--- src/rtl/arb_calibration_ctrl.sv ---
`default_nettype none
// ============================================================================
// Module   : arb_calibration_ctrl
// Brief    : Repeated-race calibration of an arbiter bank; majority response
//            plus reliability flag per channel.
// Revision : 1.0
// ============================================================================
module arb_calibration_ctrl #(
    parameter int CHANNELS = 4,
    parameter int REPEAT   = 16,
    parameter int SETTLE   = 4,
    parameter int THRESH   = 2,
    parameter int CNT_W    = $clog2(REPEAT + 1)
) (
    input  logic                      clk,
    input  logic                      rst,
    input  logic                      start,
    input  logic                      abort,
    input  logic [CHANNELS-1:0]       arb_q,
    input  logic [CHANNELS-1:0]       arb_stable,
    output logic                      arb_rst,
    output logic                      launch,
    output logic                      busy,
    output logic                      done,
    output logic [CHANNELS-1:0]       resp,
    output logic [CHANNELS-1:0]       reliable,
    output logic [CHANNELS*CNT_W-1:0] ones_cnt,
    output logic [CHANNELS*CNT_W-1:0] meta_cnt
);

    localparam int WAIT_W = (SETTLE > 1) ? $clog2(SETTLE) : 1;

    localparam logic [WAIT_W-1:0] c_WAIT_LAST = WAIT_W'(SETTLE - 1);
    localparam logic [CNT_W-1:0]  c_REP_LAST  = CNT_W'(REPEAT - 1);
    localparam logic [CNT_W-1:0]  c_HALF      = CNT_W'(REPEAT / 2);
    localparam logic [CNT_W-1:0]  c_HI        = CNT_W'(REPEAT - THRESH);
    localparam logic [CNT_W-1:0]  c_LO        = CNT_W'(THRESH);

    typedef enum logic [2:0] {
        S_IDLE   = 3'd0,
        S_CLEAR  = 3'd1,
        S_LAUNCH = 3'd2,
        S_WAIT   = 3'd3,
        S_SAMPLE = 3'd4,
        S_DONE   = 3'd5
    } state_t;

    state_t              state_q, state_d;
    logic [WAIT_W-1:0]   wait_q, wait_d;
    logic [CNT_W-1:0]    rep_q, rep_d;
    logic [CNT_W-1:0]    ones_q [CHANNELS];
    logic [CNT_W-1:0]    ones_d [CHANNELS];
    logic [CNT_W-1:0]    meta_q [CHANNELS];
    logic [CNT_W-1:0]    meta_d [CHANNELS];
    logic [CNT_W-1:0]    res_ones_q [CHANNELS];
    logic [CNT_W-1:0]    res_ones_d [CHANNELS];
    logic [CNT_W-1:0]    res_meta_q [CHANNELS];
    logic [CNT_W-1:0]    res_meta_d [CHANNELS];
    logic [CHANNELS-1:0] resp_q, resp_d;
    logic [CHANNELS-1:0] rel_q, rel_d;
    logic                arb_rst_q, arb_rst_d;
    logic                launch_q, launch_d;
    logic                busy_q, busy_d;
    logic                done_q, done_d;
    logic                w_enter_done;

    always_ff @(posedge clk or posedge rst) begin
        if (rst) begin
            state_q <= S_IDLE;
        end else begin
            state_q <= state_d;
        end
    end

    always_comb begin
        state_d = state_q;
        case (state_q)
            S_IDLE:   if (start) state_d = S_CLEAR;
            S_CLEAR:  state_d = S_LAUNCH;
            S_LAUNCH: state_d = S_WAIT;
            S_WAIT:   if (wait_q == c_WAIT_LAST) state_d = S_SAMPLE;
            S_SAMPLE: state_d = (rep_q == c_REP_LAST) ? S_DONE : S_CLEAR;
            S_DONE:   state_d = S_IDLE;
            default:  state_d = S_IDLE;
        endcase
        // Abort overrides every transition, including the one into DONE.
        if (abort && (state_q != S_IDLE)) begin
            state_d = S_IDLE;
        end
    end

    assign w_enter_done = (state_q == S_SAMPLE) && (state_d == S_DONE);

    always_comb begin
        wait_d = (state_q == S_WAIT) ? wait_q + WAIT_W'(1) : '0;

        rep_d = rep_q;
        if (state_q == S_IDLE) begin
            rep_d = '0;
        end else if ((state_q == S_SAMPLE) && (state_d == S_CLEAR)) begin
            rep_d = rep_q + CNT_W'(1);
        end

        resp_d = resp_q;
        rel_d  = rel_q;
        for (int i = 0; i < CHANNELS; i++) begin
            ones_d[i]     = ones_q[i];
            meta_d[i]     = meta_q[i];
            res_ones_d[i] = res_ones_q[i];
            res_meta_d[i] = res_meta_q[i];

            if (state_q == S_IDLE) begin
                ones_d[i] = '0;
                meta_d[i] = '0;
            end else if ((state_q == S_SAMPLE) && !abort) begin
                if (arb_stable[i]) begin
                    ones_d[i] = ones_q[i] + CNT_W'(arb_q[i]);
                end else begin
                    meta_d[i] = meta_q[i] + CNT_W'(1);
                end
            end

            // Results are taken from the post-sample values of the last run.
            if (w_enter_done) begin
                res_ones_d[i] = ones_d[i];
                res_meta_d[i] = meta_d[i];
                resp_d[i]     = (ones_d[i] > c_HALF);
                rel_d[i]      = (meta_d[i] == '0) &&
                                ((ones_d[i] >= c_HI) || (ones_d[i] <= c_LO));
            end
        end

        arb_rst_d = (state_d == S_IDLE) || (state_d == S_CLEAR) || (state_d == S_DONE);
        launch_d  = (state_d == S_LAUNCH);
        busy_d    = (state_d != S_IDLE);
        done_d    = (state_d == S_DONE);
    end

    always_ff @(posedge clk or posedge rst) begin
        if (rst) begin
            wait_q    <= '0;
            rep_q     <= '0;
            resp_q    <= '0;
            rel_q     <= '0;
            arb_rst_q <= 1'b1;
            launch_q  <= 1'b0;
            busy_q    <= 1'b0;
            done_q    <= 1'b0;
            for (int i = 0; i < CHANNELS; i++) begin
                ones_q[i]     <= '0;
                meta_q[i]     <= '0;
                res_ones_q[i] <= '0;
                res_meta_q[i] <= '0;
            end
        end else begin
            wait_q    <= wait_d;
            rep_q     <= rep_d;
            resp_q    <= resp_d;
            rel_q     <= rel_d;
            arb_rst_q <= arb_rst_d;
            launch_q  <= launch_d;
            busy_q    <= busy_d;
            done_q    <= done_d;
            for (int i = 0; i < CHANNELS; i++) begin
                ones_q[i]     <= ones_d[i];
                meta_q[i]     <= meta_d[i];
                res_ones_q[i] <= res_ones_d[i];
                res_meta_q[i] <= res_meta_d[i];
            end
        end
    end

    assign arb_rst  = arb_rst_q;
    assign launch   = launch_q;
    assign busy     = busy_q;
    assign done     = done_q;
    assign resp     = resp_q;
    assign reliable = rel_q;

    generate
        for (genvar g = 0; g < CHANNELS; g++) begin : g_pack
            assign ones_cnt[g*CNT_W +: CNT_W] = res_ones_q[g];
            assign meta_cnt[g*CNT_W +: CNT_W] = res_meta_q[g];
        end
    endgenerate

endmodule
`default_nettype wire

--- config.mk ---
export PLATFORM = asap7
export DESIGN_NAME = arb_calibration_ctrl
export DESIGN_NICKNAME = d
export VERILOG_FILES = /design/src/rtl/arb_calibration_ctrl.sv
export SDC_FILE = /design/constraint.sdc
export NUM_CORES = 1
export LEC_CHECK = 0
export BUFFER_PORTS_ARGS = -buffer_cell BUFx2_ASAP7_75t_R
export CAP_MARGIN = 20
export CORE_MARGIN = 1
export CORE_UTILIZATION = 50
export CORNER = BC
export DETAILED_ROUTE_END_ITERATION = 8
export PLACE_DENSITY = 0.71
export SYNTH_ARGS = -nofsm -noshare
export SYNTH_HDL_FRONTEND = slang
export SYNTH_SLANG_ARGS = --single-unit
--- constraint.sdc ---
# times in ps, capacitances in fF
create_clock -name clk -period 480 [get_ports clk]
set_clock_uncertainty 5 [all_clocks]
set_input_delay 48 -clock clk [delete_from_list [all_inputs] [get_ports clk]]
set_output_delay 48 -clock clk [all_outputs]
set_load 1 [all_outputs]
* After elaboration in Yosys (flattened, before gate mapping)
Index checks and enable logic that the tools add are counted.
** Word-level totals
- Memories kept :: 0
- Bits in latches :: 0
- Bits in read-only memories :: 0
- Word-level logic and storage cells :: 112
- Memory bits (writable) :: 0
- Register bits :: 102
- Input bits :: 12
- Output and inout bits :: 52
** Operators by class
- $mul :: 0
- Divide/modulo/power cells :: 0
- Equality and inequality tests :: 9
- Reductions and logical operators :: 24
- Bitwise gates (word level) :: 0
- Shift-type cells :: 0
- Order comparisons :: 12
- Muxes and demuxes :: 32
- $add $sub $neg :: 10
** Operators by type and width (count)
- two-way mux 5 bit :: 26
- adder 5 x 1 -> 5 bit, second input constant :: 5
- adder 5 x 1 -> 5 bit :: 4
- greater-or-equal comparator 5 x 4 -> 1 bit, second input constant :: 4
- > comparator 5 x 4 -> 1 bit, second input constant :: 4
- <= comparator 5 x 2 -> 1 bit, second input constant :: 4
- zero test 5 bit :: 4
- case mux 3 bit (5 select lines) :: 1
- two-way mux 3 bit :: 4
- == test 3 x 2 -> 1 bit, second input constant :: 3
- logical AND 1 bit :: 8
- == test 3 x 1 -> 1 bit, second input constant :: 2
- == test 3 bit, second input constant :: 2
- zero test 3 bit :: 2
- logical OR 1 bit :: 6
- nonzero test 3 bit :: 2
- == test 5 x 4 -> 1 bit, second input constant :: 1
- adder 2 x 1 -> 2 bit, second input constant :: 1
- == test 2 bit, second input constant :: 1
- two-way mux 2 bit :: 1
- nonzero test 2 bit :: 1
- zero test 1 bit :: 1

* Depth between registers and ports, before layout
Gate-level depths: netlist of run 1.
- Depth in word-level cells :: 8
- Depth in mapped cells :: 10
- Mapped depth without buffers :: 7

* Least setup slack after synthesis of run 1
OpenSTA, ideal clock, no wires.
- Path kind :: flip-flop to flip-flop
- Start point :: register state_q[2]
- End point :: register rel_q[2], in the netlist reliable[2]
- Clock period less this slack :: 236.1 ps
- Setup time :: 15.4 ps
- Setup slack :: 243.9 ps
- Path buffers :: 1
- Cell stages (with the launch flop) :: 7
- Data arrival time :: 215.7 ps
- Data required time :: 459.6 ps
- Cell sequence :: DFFASRHQNx1 BUFx3 OR5x1 OR5x1 OA211x2 OA211x2 OAI22x1
** On the way
- Cells in the longest elaborated chain, start to end :: 7
- Elaborated cells between the ends (all ways) :: 23
- Those cells by class :: 2 x order compare; 5 x eq/ne; 8 x mux; 8 x reduce/logical
** Ends and longest elaborated chain
- from (decl) :: line 48 : state_t state_q, state_d;
- from (signal assigned) :: line 71 : state_q <= state_d;
- == test 3 bit :: line 77, 92, 115
- logical AND 1 bit :: line 115 : end else if ((state_q == S_SAMPLE) && !abort) begin
- two-way mux 5 bit :: line 115
- two-way mux 5 bit :: line 112 : if (state_q == S_IDLE) begin
- greater-or-equal comparator 5 x 4 -> 1 bit or <= comparator 5 x 2 -> 1 bit (tied branches) :: line 129 : ((ones_d[i] >= c_HI) || (ones_d[i] <= c_LO));
- logical OR 1 bit :: line 129
- logical AND 1 bit :: line 128 : rel_d[i] = (meta_d[i] == '0) &&
- to (signal assigned) :: line 159 : rel_q <= rel_d;
- to (decl) :: line 60 : logic [CHANNELS-1:0] rel_q, rel_d;
Several ways; a longest one is shown, not always the timed one.
A chain may end at the register's enable or synchronous reset.

* Worst setup path after layout of run 1
- Start point :: register state_q[2]
- End point :: register rel_q[3], in the netlist reliable[3]
The elaborated chain is that of the path after synthesis.

==> results.txt, run 1 <==
----------------------------------------------------
[Placement]
  Count of input and output buffers ... 63
  Half-perimeter wire length after detailed placement ... 1010 um
  Global placer's final weighted congestion ... around 0.57
  Cell count after placement ... about 750
  Pre-CTS setup slack ... 163 ps

[Routing]
  Detailed-route wire length per cell ... 1.83 um
  Number of DRC violations after detailed routing ... 0
  Routed wire length ... 1410 um
  First-pass detailed-route iteration total ... 4
  Routed wire length on M4 ... 126 um
  Final ANT Viol Nets ... 0
  Routed length on M3 ... 699 um
  Starting DRC count in detailed routing ... 159
  Drt via density ... around 6.7
  DRT M2 WL ... 543 um
  Routed via count ... about 5.2k

[Worst setup path]
  Cell type of the slowest stage on the worst timing path ... DFFASRHQNx1_ASAP7_75t_R
  Critical path fanouts, max ... 31
  Worst setup SP type ... register
  Cell occurring most often along the worst timing path ... INVx1_ASAP7_75t_R
  Arrival time of the worst setup path ... 354 ps
  CP max stage delay ... between 70 and 80 ps
  Register-to-register path setup slack ... between 150 and 200 ps
  Worst R2R Start ... state_q[2]
  Worst reg2reg endpoint ... reliable[3]
  Chain of cells forming the critical path ... INVx1 > AND4x1 > NAND2x1 > INVx1 > BUFx3 > OAI21x1 > AOI211x1 > AO22x1
  Critical Setup Path Class ... reg -> reg
  Required time at the worst-slack endpoint ... 510 ps
  Cells on worst reg2reg path ... 8
  Type of destination of the critical path ... register

[Min path]
  Hold Startpoint ... arb_stable[0]
  Endpoint of the worst hold path ... meta_q[15]
  Worst hold path class ... in -> reg
  Worst hold path depth ... 3

[Timing]
  Transition time at the pin with the least slew margin ... 216 ps
  Clock period minus final worst setup slack ... 324 ps
  Hold violation total from the final report ... 0
  Top achievable clock speed ... 3080 MHz
  Max-slew violation total from the final report ... 0
  Finish-stage setup viols ... 0
  Headroom to the max-slew limit ... 32.6%
  Worst Slack Setup Final ... 156 ps
  Hold Worst Slack ... 17.6 ps
  Final TNS setup ... 0 ps
  RSZ-0062 raised after global routing ... false
  Tcrit/Tclk final ... between 60% and 70%

[GRT]
  Total routing usage reported by global routing ... 8.56%
  Most Crowded Layer GR ... M2
  M3 track demand over resource in global routing ... 17.1%
  Via count of the first global-routing pass ... 4,861
  First-pass GRT wire length ... 2330 um
  GR Layer Usage M2 ... 19.7%
  M4 layer usage reported by global route ... 2.44%
  Maximum number of pins on one net before global-route repair ... 59
  Gr ovfl total ... 0

[Status]
  Run status ... finished, final reports clean

[Flow run]
  Max-cap viol count ... 0

[Final layout]
  Antenna Diode Count ... 0
  Total Nets Final ... 685
  Fill cell count ... 775
  Share of final-layout standard cells stronger than drive strength 1 ... 27.7%
  Commonest non-fill, non-tap cells in the layout ... DFFASRHQNx1_ASAP7_75t_R (102), TIEHIx1_ASAP7_75t_R (102), INVx1_ASAP7_75t_R (73), BUFx2_ASAP7_75t_R (64), AND2x2_ASAP7_75t_R (47)
  Area growth from synthesis to layout ... 14.7%
  Fin cells ... 768

[Logic synthesis]
  Number of synthesis warnings ... 1
  Ys async rst share ... 100%
  Register bit count reported by yosys ... 102
  XOR/XNOR Fraction of Synth Area ... 2.92%
  Share of synthesized cell area in full adder, half adder and majority cells ... 0%
  Post-synthesis average cell area ... approximately 0.15 sq um
  Simple-gate area share of the yosys netlist ... approximately 24%
  Most instantiated flip-flop cell in the synthesis netlist ... DFFASRHQNx1_ASAP7_75t_R
  Share of synthesized area occupied by flip-flops and latches ... 50.3%
  Area fraction in compound gates after synthesis ... 14.7%
  Cell area after technology mapping ... 76.8 sq um
  Synthesized netlist cell count ... 526
  Number of library cell types mapped by synthesis ... 37
  Combinational family with the most area after synthesis ... simple AND/OR/NAND/NOR gates

[Clocking]
  # clock sinks ... approximately 100
  CTS tree ... done
  Max clock buf depth ... 2
  Cell chosen for the clock root ... BUFx4_ASAP7_75t_R
  Clock-pin transition on the worst setup and hold timing paths ... 21 ps
  Clock latency on the worst-skew pair ... 49 ps
  Number of H-tree levels ... 3
  Post-CTS Hold Fix Bufs ... 0
  Post-CTS Repair Setup Buffers ... 0
  Count of instances resized after the clock tree is built ... 0
  CTS Buf Count ... 9

[Die]
  Chip height ... 14.4 um
  Number of placement rows ... 45
  Total Die Area ... roughly 210 sq um
  Initial core utilization ... 51.1%
  I/O pin count ... 64
  Core Footprint ... 150 sq um
  Die width ... 14.4 um

[Power and ir drop]
  VDD IR max ... just under 2 mV
  Power Dens Cells ... 5310 mW/mm^2
  Post-layout power ... ~0.47 mW
  Leakage power figure ... 43.3 nW

----------------------------------------------------
-- power breakdown --
part           internal (mW)  leakage (nW)  switching [mW]  total [mW]
Combinational         0.0210          31.5          0.0599      0.0808
Sequential             0.190          10.4         0.00753       0.198
Clock                 0.0873          1.45           0.102       0.189
Total                  0.299          43.3           0.169       0.468
-- metrics by stage --
stage	area [sq um]	util (%)
after floorplan	81.2	-
after global placement	86.3	57.4
after detailed placement	86.3	57.4
after CTS	88.1	58.6
after global routing	88.1	58.6
final	88.1	58.6
-- per-layer routing --
layer  share of wire, %  vias to the layer above
M7                    0                        -
M6                    0                        0
M5                  2.8                        0
M4                  8.9                       42
M3                   50                      265
M2                   39                     2926
M1                    -                     1945
-- cell type report --
type / count / area (sq um) / area share (%)
Clock buffer: 14 / 1.69 / 1.92
Clock inverter: 2 / 0.160 / 0.182
Inverter: 76 / 3.41 / 3.87
Multi-Input combinational cell: 315 / 32.1 / 36.4
Sequential cell: 102 / 38.7 / 43.9
Tap cell: 90 / 2.62 / 2.98
Tie cell: 102 / 4.46 / 5.06
Timing Repair Buffer: 67 / 5.00 / 5.68
-- critical path, delay by kind of cell, from the launching register on --
| family | cells | cell delay (ps) |
|---|---|---|
| buffers and inverters | 3 | 118 |
| flip-flops | 1 | 76 |
| AND/OR/NAND/NOR | 2 | 53 |
| AO/OA/AOI/OAI | 3 | 48 |
-- worst max path at each step --
stage / startpoint / end / slack, ps / cells after the start
after floorplan: rst / arb_rst / 160 / 1
after global placement: state_q[2] / reliable[3] / 167 / 8
after detailed placement: state_q[2] / reliable[0] / 163 / 7
after CTS: state_q[2] / reliable[0] / 159 / 7
after global routing: state_q[2] / reliable[3] / 144 / 8
final: state_q[2] / reliable[3] / 156 / 8
-- cells by family after synthesis --
| group | Yosys count |
|---|---|
| AO/OA/AOI/OAI | 100 |
| other | 1 |
| buffers and inverters | 108 |
| flip-flops | 102 |
| AND/OR/NAND/NOR | 201 |
| XOR/XNOR | 14 |
-- flip-flops by register name, summed over array words and instances (netlist names) --
signal / count
busy: 1
ones_cnt: 20
wait_q: 2
rep_q: 5
state_q: 3
resp: 4
arb_rst: 1
ones_q: 20
reliable: 4
meta_q: 20
done: 1
launch: 1
meta_cnt: 20
-- synthesized netlist by cell type (all sizes together) (2+ instances only) --
| cell type | n | area share, % |
|---|---|---|
| DFFASRHQN | 102 | 50 |
| INV | 76 | 4.4 |
| AND2 | 47 | 5.4 |
| AND3 | 44 | 5.0 |
| AO21 | 42 | 4.8 |
| BUF | 32 | 3.4 |
| NAND2 | 28 | 3.3 |
| OR3 | 20 | 2.3 |
| OAI21 | 16 | 2.4 |
| NOR2 | 14 | 1.6 |
| OR4 | 13 | 1.7 |
| OR5 | 12 | 1.8 |
| OR2 | 11 | 1.3 |
| XOR2 | 10 | 2.1 |
| AOI21 | 9 | 1.4 |
| OA211 | 9 | 1.4 |
| OA21 | 8 | 1.1 |
| AND4 | 7 | 0.93 |
| AND5 | 4 | 0.61 |
| XNOR2 | 4 | 0.84 |
| AO31 | 3 | 0.91 |
| OA31 | 3 | 0.85 |
| AOI22 | 2 | 0.38 |
| OA22 | 2 | 0.38 |
| OAI22 | 2 | 0.38 |
No activity file was read; power rests on OpenSTA's default activity.
==> run 2, diff against run 1 <==
Clock period 480 ps to 310 ps, I/O delays scaled along.
==> run 2 against run 1 <==
Against the previous run:
- hold slack got worse by 12 ps
- highest routed layer unchanged
- sequential share of layout area decreased by 0.47 points
- clock power increased by 54%
- cell count rose by 1.7%
- critical endpoint is now rep_q[3]
- final area increased by 1.1%
- critical path type unchanged
- combinational power increased by 63%
==> results.txt, run 2 (same netlist as run 1, synthesis figures left out) <==
----------------------------------------------------
[Status]
  Run status ... finished, final reports clean (unchanged)

[Clocking]
  Max clock buf depth ... 2 (unchanged)
  # clock sinks ... 102 (unchanged)
  Number of H-tree levels ... 3 (unchanged)
  CTS tree ... done (unchanged)
  Cell chosen for the clock root ... BUFx4_ASAP7_75t_R (unchanged)
  CTS Buf Count ... 9 (unchanged)
  Clock-pin transition on the worst setup and hold timing paths ... 22 ps (was 21 ps)
  Count of instances resized after the clock tree is built ... 0 (unchanged)
  Clock latency on the worst-skew pair ... 50 ps (was 49 ps)
  Post-CTS Repair Setup Buffers ... 0 (unchanged)

[Worst setup path]
  Logic depth of the worst path, buffers included ... 7 (was 8)
  Worst setup SP type ... register (unchanged)
  Type of destination of the critical path ... register (unchanged)
  Critical Setup Path Class ... reg -> reg (unchanged)
  Cell type of the slowest stage on the worst timing path ... DFFASRHQNx1_ASAP7_75t_R (unchanged)
  Chain of cells forming the critical path ... INVx5 > OR4x1 > BUFx3 > OR3x1 > OR3x1 > XOR2x2 > AND2x2 (was INVx1 > AND4x1 > NAND2x1 > INVx1 > BUFx3 > OAI21x1 > AOI211x1 > AO22x1)
  Cells on worst reg2reg path ... 7 (was 8)
  Required time at the worst-slack endpoint ... 342 ps (was 510 ps)
  Cell occurring most often along the worst timing path ... OR3x1_ASAP7_75t_R (was INVx1_ASAP7_75t_R)
  Critical path fanouts, max ... 10 (was 31)
  Sum of buffers and inverters on the critical path ... 2 (was 3)
  Critical path's top delay family ... simple AND/OR/NAND/NOR gates (was buffers and inverters)
  CP max stage delay ... 70 ps (was 76 ps)
  Arrival time of the worst setup path ... 306 ps (was 354 ps)

[Final layout]
  Commonest non-fill, non-tap cells in the layout ... DFFASRHQNx1_ASAP7_75t_R (102), TIEHIx1_ASAP7_75t_R (102), INVx1_ASAP7_75t_R (73), BUFx2_ASAP7_75t_R (70), AND2x2_ASAP7_75t_R (47) (was DFFASRHQNx1_ASAP7_75t_R (102), TIEHIx1_ASAP7_75t_R (102), INVx1_ASAP7_75t_R (73), BUFx2_ASAP7_75t_R (64), AND2x2_ASAP7_75t_R (47))
  Share of final-layout standard cells stronger than drive strength 1 ... 29.1% (was 27.7%)
  Area growth from synthesis to layout ... 16.0% (was 14.7%)
  Total Nets Final ... 698 (was 685)
  Fill cell count ... 819 (was 775)
  Area of all sequential standard cells ... 38.7 sq um (unchanged)
  Antenna Diode Count ... 0 (unchanged)
  Multi-input logic area ... 32.1 sq um (unchanged)

[Die]
  Total Die Area ... 207 sq um (unchanged)
  Die width ... 14.4 um (unchanged)
  Chip height ... 14.4 um (unchanged)
  Initial core utilization ... 51.1% (unchanged)
  Number of placement rows ... 45 (unchanged)
  I/O pin count ... 64 (unchanged)
  Core Footprint ... 150 sq um (unchanged)

[Timing]
  Max-slew violation total from the final report ... 0 (unchanged)
  Transition time at the pin with the least slew margin ... 90.0 ps (was 216 ps)
  Tcrit/Tclk final ... 88.4% (was 67.5%)
  Top achievable clock speed ... 3650 MHz (was 3080 MHz)
  Final TNS setup ... 0 ps (unchanged)
  Clock period minus final worst setup slack ... 274 ps (was 324 ps)
  Hold violation total from the final report ... 0 (unchanged)
  Hold Worst Slack ... 5.93 ps (was 17.6 ps)
  Headroom to the max-slew limit ... 71.9% (was 32.6%)
  RSZ-0062 raised after global routing ... false (unchanged)
  Finish-stage setup viols ... 0 (unchanged)

[Routing]
  Routed via count ... 5,195 (was 5,178)
  First-pass detailed-route iteration total ... 3 (was 4)
  Number of DRC violations after detailed routing ... 0 (unchanged)
  Drt via density ... 6.65 (was 6.74)
  Starting DRC count in detailed routing ... 206 (was 159)
  Routed wire length ... 1430 um (was 1410 um)
  Final ANT Viol Nets ... 0 (unchanged)
  Detailed-route wire length per cell ... 1.83 um (about the same)

[GRT]
  Maximum number of pins on one net before global-route repair ... 47 (was 59)
  Gr ovfl total ... 0 (unchanged)
  Total routing usage reported by global routing ... 8.64% (was 8.56%)
  Via count of the first global-routing pass ... 4,808 (was 4,861)
  First-pass GRT wire length ... 2330 um (about the same)

[Placement]
  Half-perimeter wire length after detailed placement ... 1040 um (was 1010 um)
  Global placer's final weighted congestion ... 0.547 (was 0.574)
  Count of input and output buffers ... 63 (unchanged)

[Power and ir drop]
  Post-layout power ... 0.727 mW (was 0.468 mW)
  Leakage power figure ... 44.3 nW (was 43.3 nW)
  VDD IR max ... 2.68 mV (was 1.95 mV)
  Power Dens Cells ... 8160 mW/mm^2 (was 5310 mW/mm^2)

[Min path]
  Worst hold path class ... in -> reg (unchanged)
  Worst hold path depth ... 2 (was 3)

[Flow run]
  Max-cap viol count ... 0 (unchanged)

----------------------------------------------------
==> run 2: cell count changes in the layout (fill, tap and decap cells not counted) <==
cell / change
BUFx6f_ASAP7_75t_R: -1
BUFx3_ASAP7_75t_R: +9
BUFx12_ASAP7_75t_R: +1
BUFx8_ASAP7_75t_R: -2
BUFx2_ASAP7_75t_R: +6
==> run 2: worst paths after layout <==
path                            start     endpoint  slack, ps
max in group asynchronous         rst   ones_q[14]        215
min in group asynchronous         rst  meta_cnt[4]         11
min                             abort      arb_rst          6
max                        state_q[0]     rep_q[3]         36
max reg2reg                state_q[0]     rep_q[3]         36
min reg2reg                   resp[3]      resp[3]         34
==> run 2: cell type report <==
| class | instances | share of cell area (%) |
|---|---|---|
| timing repair buffer | 80 | 6.74 |
| inverter | 76 | 3.83 |
| clock buffer | 14 | 1.85 |
| multi-input combinational | 315 | 36.0 |
| clock inverter | 2 | 0.180 |
| tap | 90 | 2.95 |
| sequential | 102 | 43.4 |
| tie | 102 | 5.01 |
==> run 2: power breakdown <==
group          internal [mW]  switching, mW  leakage [nW]
registers              0.295        0.00868          10.4
clock network          0.132          0.160          1.42
logic                 0.0359         0.0962          32.5
==> run 2: per-stage QoR <==
step / util [%] / instance area [sq um] / setup WS [ps] / cells
floorplan: - / 81.2 / 7.47 / 627
global placement: 57.8 / 86.9 / 45.2 / 760
detailed placement: 57.8 / 86.9 / 41.8 / 760
CTS: 59.2 / 89.0 / 38.2 / 780
global route: 59.3 / 89.1 / 31.4 / 781
finish: 59.3 / 89.1 / 36.1 / 781
==> run 2: what timing repair did <==
action	CTS	global route
hold buffers	4	1
hold endpoints to repair	19	1
endpoints found under the setup margin	0	0
==> run 2: worst register-to-register path, stage by stage (launching register included) <==
cell and delay, ps:
DFFASRHQNx1_ASAP7_75t_R 70, INVx5_ASAP7_75t_R 15, OR4x1_ASAP7_75t_R 47, BUFx3_ASAP7_75t_R 29, OR3x1_ASAP7_75t_R 32, OR3x1_ASAP7_75t_R 27, XOR2x2_ASAP7_75t_R 25, AND2x2_ASAP7_75t_R 14
==> run 2: layer usage <==
metal | track usage, % | routed length [um]
M6 | 0 | 0
M5 | 3.00 | 40
M3 | 16.8 | 699
M7 | 0 | 0
M2 | 19.9 | 551
M4 | 2.82 | 136
==> run 3, diff against run 2 <==
--- a/config.mk
+++ b/config.mk
@@ -9,7 +9,10 @@
 export CAP_MARGIN = 20
+export CELL_PAD_IN_SITES_DETAIL_PLACEMENT = 1
+export CELL_PAD_IN_SITES_GLOBAL_PLACEMENT = 2
 export CORE_MARGIN = 1
-export CORE_UTILIZATION = 50
+export CORE_UTILIZATION = 40
 export CORNER = BC
 export DETAILED_ROUTE_END_ITERATION = 8
-export PLACE_DENSITY = 0.71
+export PLACE_DENSITY_LB_ADDON = 0.1
+export RECOVER_POWER = 100
 export SYNTH_ARGS = -nofsm -noshare
--- a/constraint.sdc
+++ b/constraint.sdc
@@ -5,2 +5,2 @@
 set_output_delay 31 -clock clk [all_outputs]
-set_load 1 [all_outputs]
+set_load 2 [all_outputs]
==> run 3 against run 2 <==
Against the previous run:
- maximum frequency down 5.1%
- utilization shrank 13 points
- die area up 21%
- count of clock-buffer cells in the layout down 1
- sequential cell count is the same
- global-route usage fell by 0.71 points
- first-iteration DRC count decreased by 53%
- worst setup slack got worse by 15 ps
- final area decreased by 0.57%
- critical endpoint is now reliable[2]
==> results.txt, run 3 (same netlist as run 1, synthesis figures left out) <==
----------------------------------------------------
[Routing]
  Routed length on M3 ... 796 um (was 699 um)
  Highest routed layer ... M5 (unchanged)
  Number of DRC violations after detailed routing ... 0 (unchanged)
  Final ANT Viol Nets ... 0 (unchanged)
  Routed wire length on M4 ... 105 um (was 136 um)
  DRT M2 WL ... 666 um (was 551 um)
  Starting DRC count in detailed routing ... 97 (was 206)
  First-pass detailed-route iteration total ... 2 (was 3)
  Routed wire length ... 1600 um (was 1430 um)
  Drt via density ... 6.62 (was 6.65)
  Detailed-route wire length per cell ... 2.04 um (was 1.83 um)
  Routed via count ... 5,209 (was 5,195)

[Clocking]
  Clock latency on the worst-skew pair ... 50 ps (about the same)
  Count of instances resized after the clock tree is built ... 0 (unchanged)
  Cell chosen for the clock root ... BUFx4_ASAP7_75t_R (unchanged)
  # clock sinks ... 102 (unchanged)
  Clock-pin transition on the worst setup and hold timing paths ... 22 ps (about the same)
  Number of H-tree levels ... 3 (unchanged)
  Post-CTS Repair Setup Buffers ... 0 (unchanged)
  CTS tree ... done (unchanged)
  Post-CTS Hold Fix Bufs ... 0 (was 4)
  Max clock buf depth ... 2 (unchanged)
  CTS Buf Count ... 9 (unchanged)

[Status]
  Run status ... finished, final reports clean (unchanged)

[Worst setup path]
  Worst setup SP type ... register (unchanged)
  Critical Setup Path Class ... reg -> reg (unchanged)
  Type of destination of the critical path ... register (unchanged)
  Worst reg2reg endpoint ... reliable[2] (was rep_q[3])
  Worst R2R Start ... state_q[0] (unchanged)
  Required time at the worst-slack endpoint ... 341 ps (was 342 ps)
  Critical path fanouts, max ... 47 (was 10)
  Arrival time of the worst setup path ... 320 ps (was 306 ps)
  Cells on worst reg2reg path ... 6 (was 7)
  Register-to-register path setup slack ... 21 ps (was 36 ps)
  Critical path launch point ... state_q[0] (unchanged)

[Timing]
  Clock period minus final worst setup slack ... 289 ps (was 274 ps)
  RSZ-0062 raised after global routing ... false (unchanged)
  Tcrit/Tclk final ... 93.1% (was 88.4%)
  Hold Worst Slack ... 2.46 ps (was 5.93 ps)
  Headroom to the max-slew limit ... 16.3% (was 71.9%)
  Finish-stage setup viols ... 0 (unchanged)
  Max-slew violation total from the final report ... 0 (unchanged)
  Transition time at the pin with the least slew margin ... 268 ps (was 90.0 ps)
  Hold violation total from the final report ... 0 (unchanged)
  Top achievable clock speed ... 3460 MHz (was 3650 MHz)
  Final TNS setup ... 0 ps (unchanged)

[GRT]
  Maximum number of pins on one net before global-route repair ... 48 (was 47)
  Total routing usage reported by global routing ... 7.93% (was 8.64%)
  Via count of the first global-routing pass ... 4,993 (was 4,808)
  Gr ovfl total ... 0 (unchanged)
  First-pass GRT wire length ... 2520 um (was 2330 um)

[Final layout]
  Total Nets Final ... 692 (was 698)
  Fin cells ... 787 (was 781)
  Commonest non-fill, non-tap cells in the layout ... DFFASRHQNx1_ASAP7_75t_R (102), TIEHIx1_ASAP7_75t_R (102), BUFx2_ASAP7_75t_R (75), INVx1_ASAP7_75t_R (74), AND2x2_ASAP7_75t_R (47) (was DFFASRHQNx1_ASAP7_75t_R (102), TIEHIx1_ASAP7_75t_R (102), INVx1_ASAP7_75t_R (73), BUFx2_ASAP7_75t_R (70), AND2x2_ASAP7_75t_R (47))
  Fill cell count ... 1,254 (was 819)
  Post-route cell area ... 88.6 sq um (was 89.1 sq um)
  Antenna Diode Count ... 0 (unchanged)
  Share of final-layout standard cells stronger than drive strength 1 ... 28.3% (was 29.1%)
  Area growth from synthesis to layout ... 15.3% (was 16.0%)

[Min path]
  Worst hold path depth ... 3 (was 2)
  Endpoint of the worst hold path ... meta_q[10] (was arb_rst)
  Hold Startpoint ... arb_stable[1] (was abort)
  Worst hold path class ... in -> reg (unchanged)

[Power and ir drop]
  Post-layout power ... 0.703 mW (was 0.727 mW)
  Power Dens Cells ... 7940 mW/mm^2 (was 8160 mW/mm^2)
  Leakage power figure ... 43.3 nW (was 44.3 nW)
  VDD IR max ... 2.62 mV (was 2.68 mV)

[Placement]
  Count of input and output buffers ... 63 (unchanged)
  Standard cell area after detailed placement ... 87.3 sq um (was 86.9 sq um)
  Global placer's final weighted congestion ... 0.559 (was 0.547)
  Half-perimeter wire length after detailed placement ... 1150 um (was 1040 um)
  Cell count after placement ... 771 (was 760)

[Die]
  Number of placement rows ... 51 (was 45)
  Initial core utilization ... 40.3% (was 51.1%)
  Chip height ... 15.9 um (was 14.4 um)
  Total Die Area ... 251 sq um (was 207 sq um)
  Core Footprint ... 190 sq um (was 150 sq um)
  Die width ... 15.9 um (was 14.4 um)
  I/O pin count ... 64 (unchanged)

[Flow run]
  Max-cap viol count ... 0 (unchanged)

----------------------------------------------------
-- run 3: final cells by class --
class / instances / area (sq um) / share of cell area [%]
Timing Repair Buffer: 74 / 5.42 / 6.12
Clock inverter: 3 / 0.233 / 0.263
Sequential cell: 102 / 38.7 / 43.7
Clock buffer: 13 / 1.31 / 1.48
Inverter: 76 / 3.40 / 3.84
Multi-Input combinational cell: 315 / 32.1 / 36.2
Tap cell: 102 / 2.97 / 3.36
Tie cell: 102 / 4.46 / 5.04
-- run 3: worst max-delay path by stage --
stage	end	slack, ps	cells after the start
floorplan	arb_rst	7	1
global placement	resp[0]	43	7
detailed placement	resp[0]	41	7
CTS	resp[0]	36	7
global route	reliable[2]	18	6
finish	reliable[2]	21	6
-- run 3: layer usage --
metal | GRT usage, % | up-vias
M7 | 0 | -
M3 | 16.2 | 192
M2 | 18.3 | 3017
M6 | 0 | 0
M1 | - | 1959
M4 | 2.69 | 41
M5 | 1.55 | 0
-- run 3: through the flow --
| step | util (%) | setup slack [ps] |
|---|---|---|
| 4_1_cts | 46.7 | 36.0 |
| 5_1_grt | 46.5 | 18.2 |
| 2_1_floorplan | - | 7.47 |
| 6_report | 46.5 | 21.3 |
| 3_5_place_dp | 45.8 | 40.9 |
| 3_3_place_gp | 45.8 | 42.5 |
-- run 3: worst max-delay path, stage by stage, from the launching register on --
cell	delay [ps]
DFFASRHQNx1_ASAP7_75t_R	70
AND2x2_ASAP7_75t_R	24
NAND2x1_ASAP7_75t_R	8
BUFx2_ASAP7_75t_R	43
OA211x2_ASAP7_75t_R	62
OR3x1_ASAP7_75t_R	23
OAI22x1_ASAP7_75t_R	11
-- run 3: power by group --
group	internal, mW	switching, mW
clock network	0.102	0.164
logic	0.0343	0.0996
registers	0.295	0.00853
total	0.431	0.273
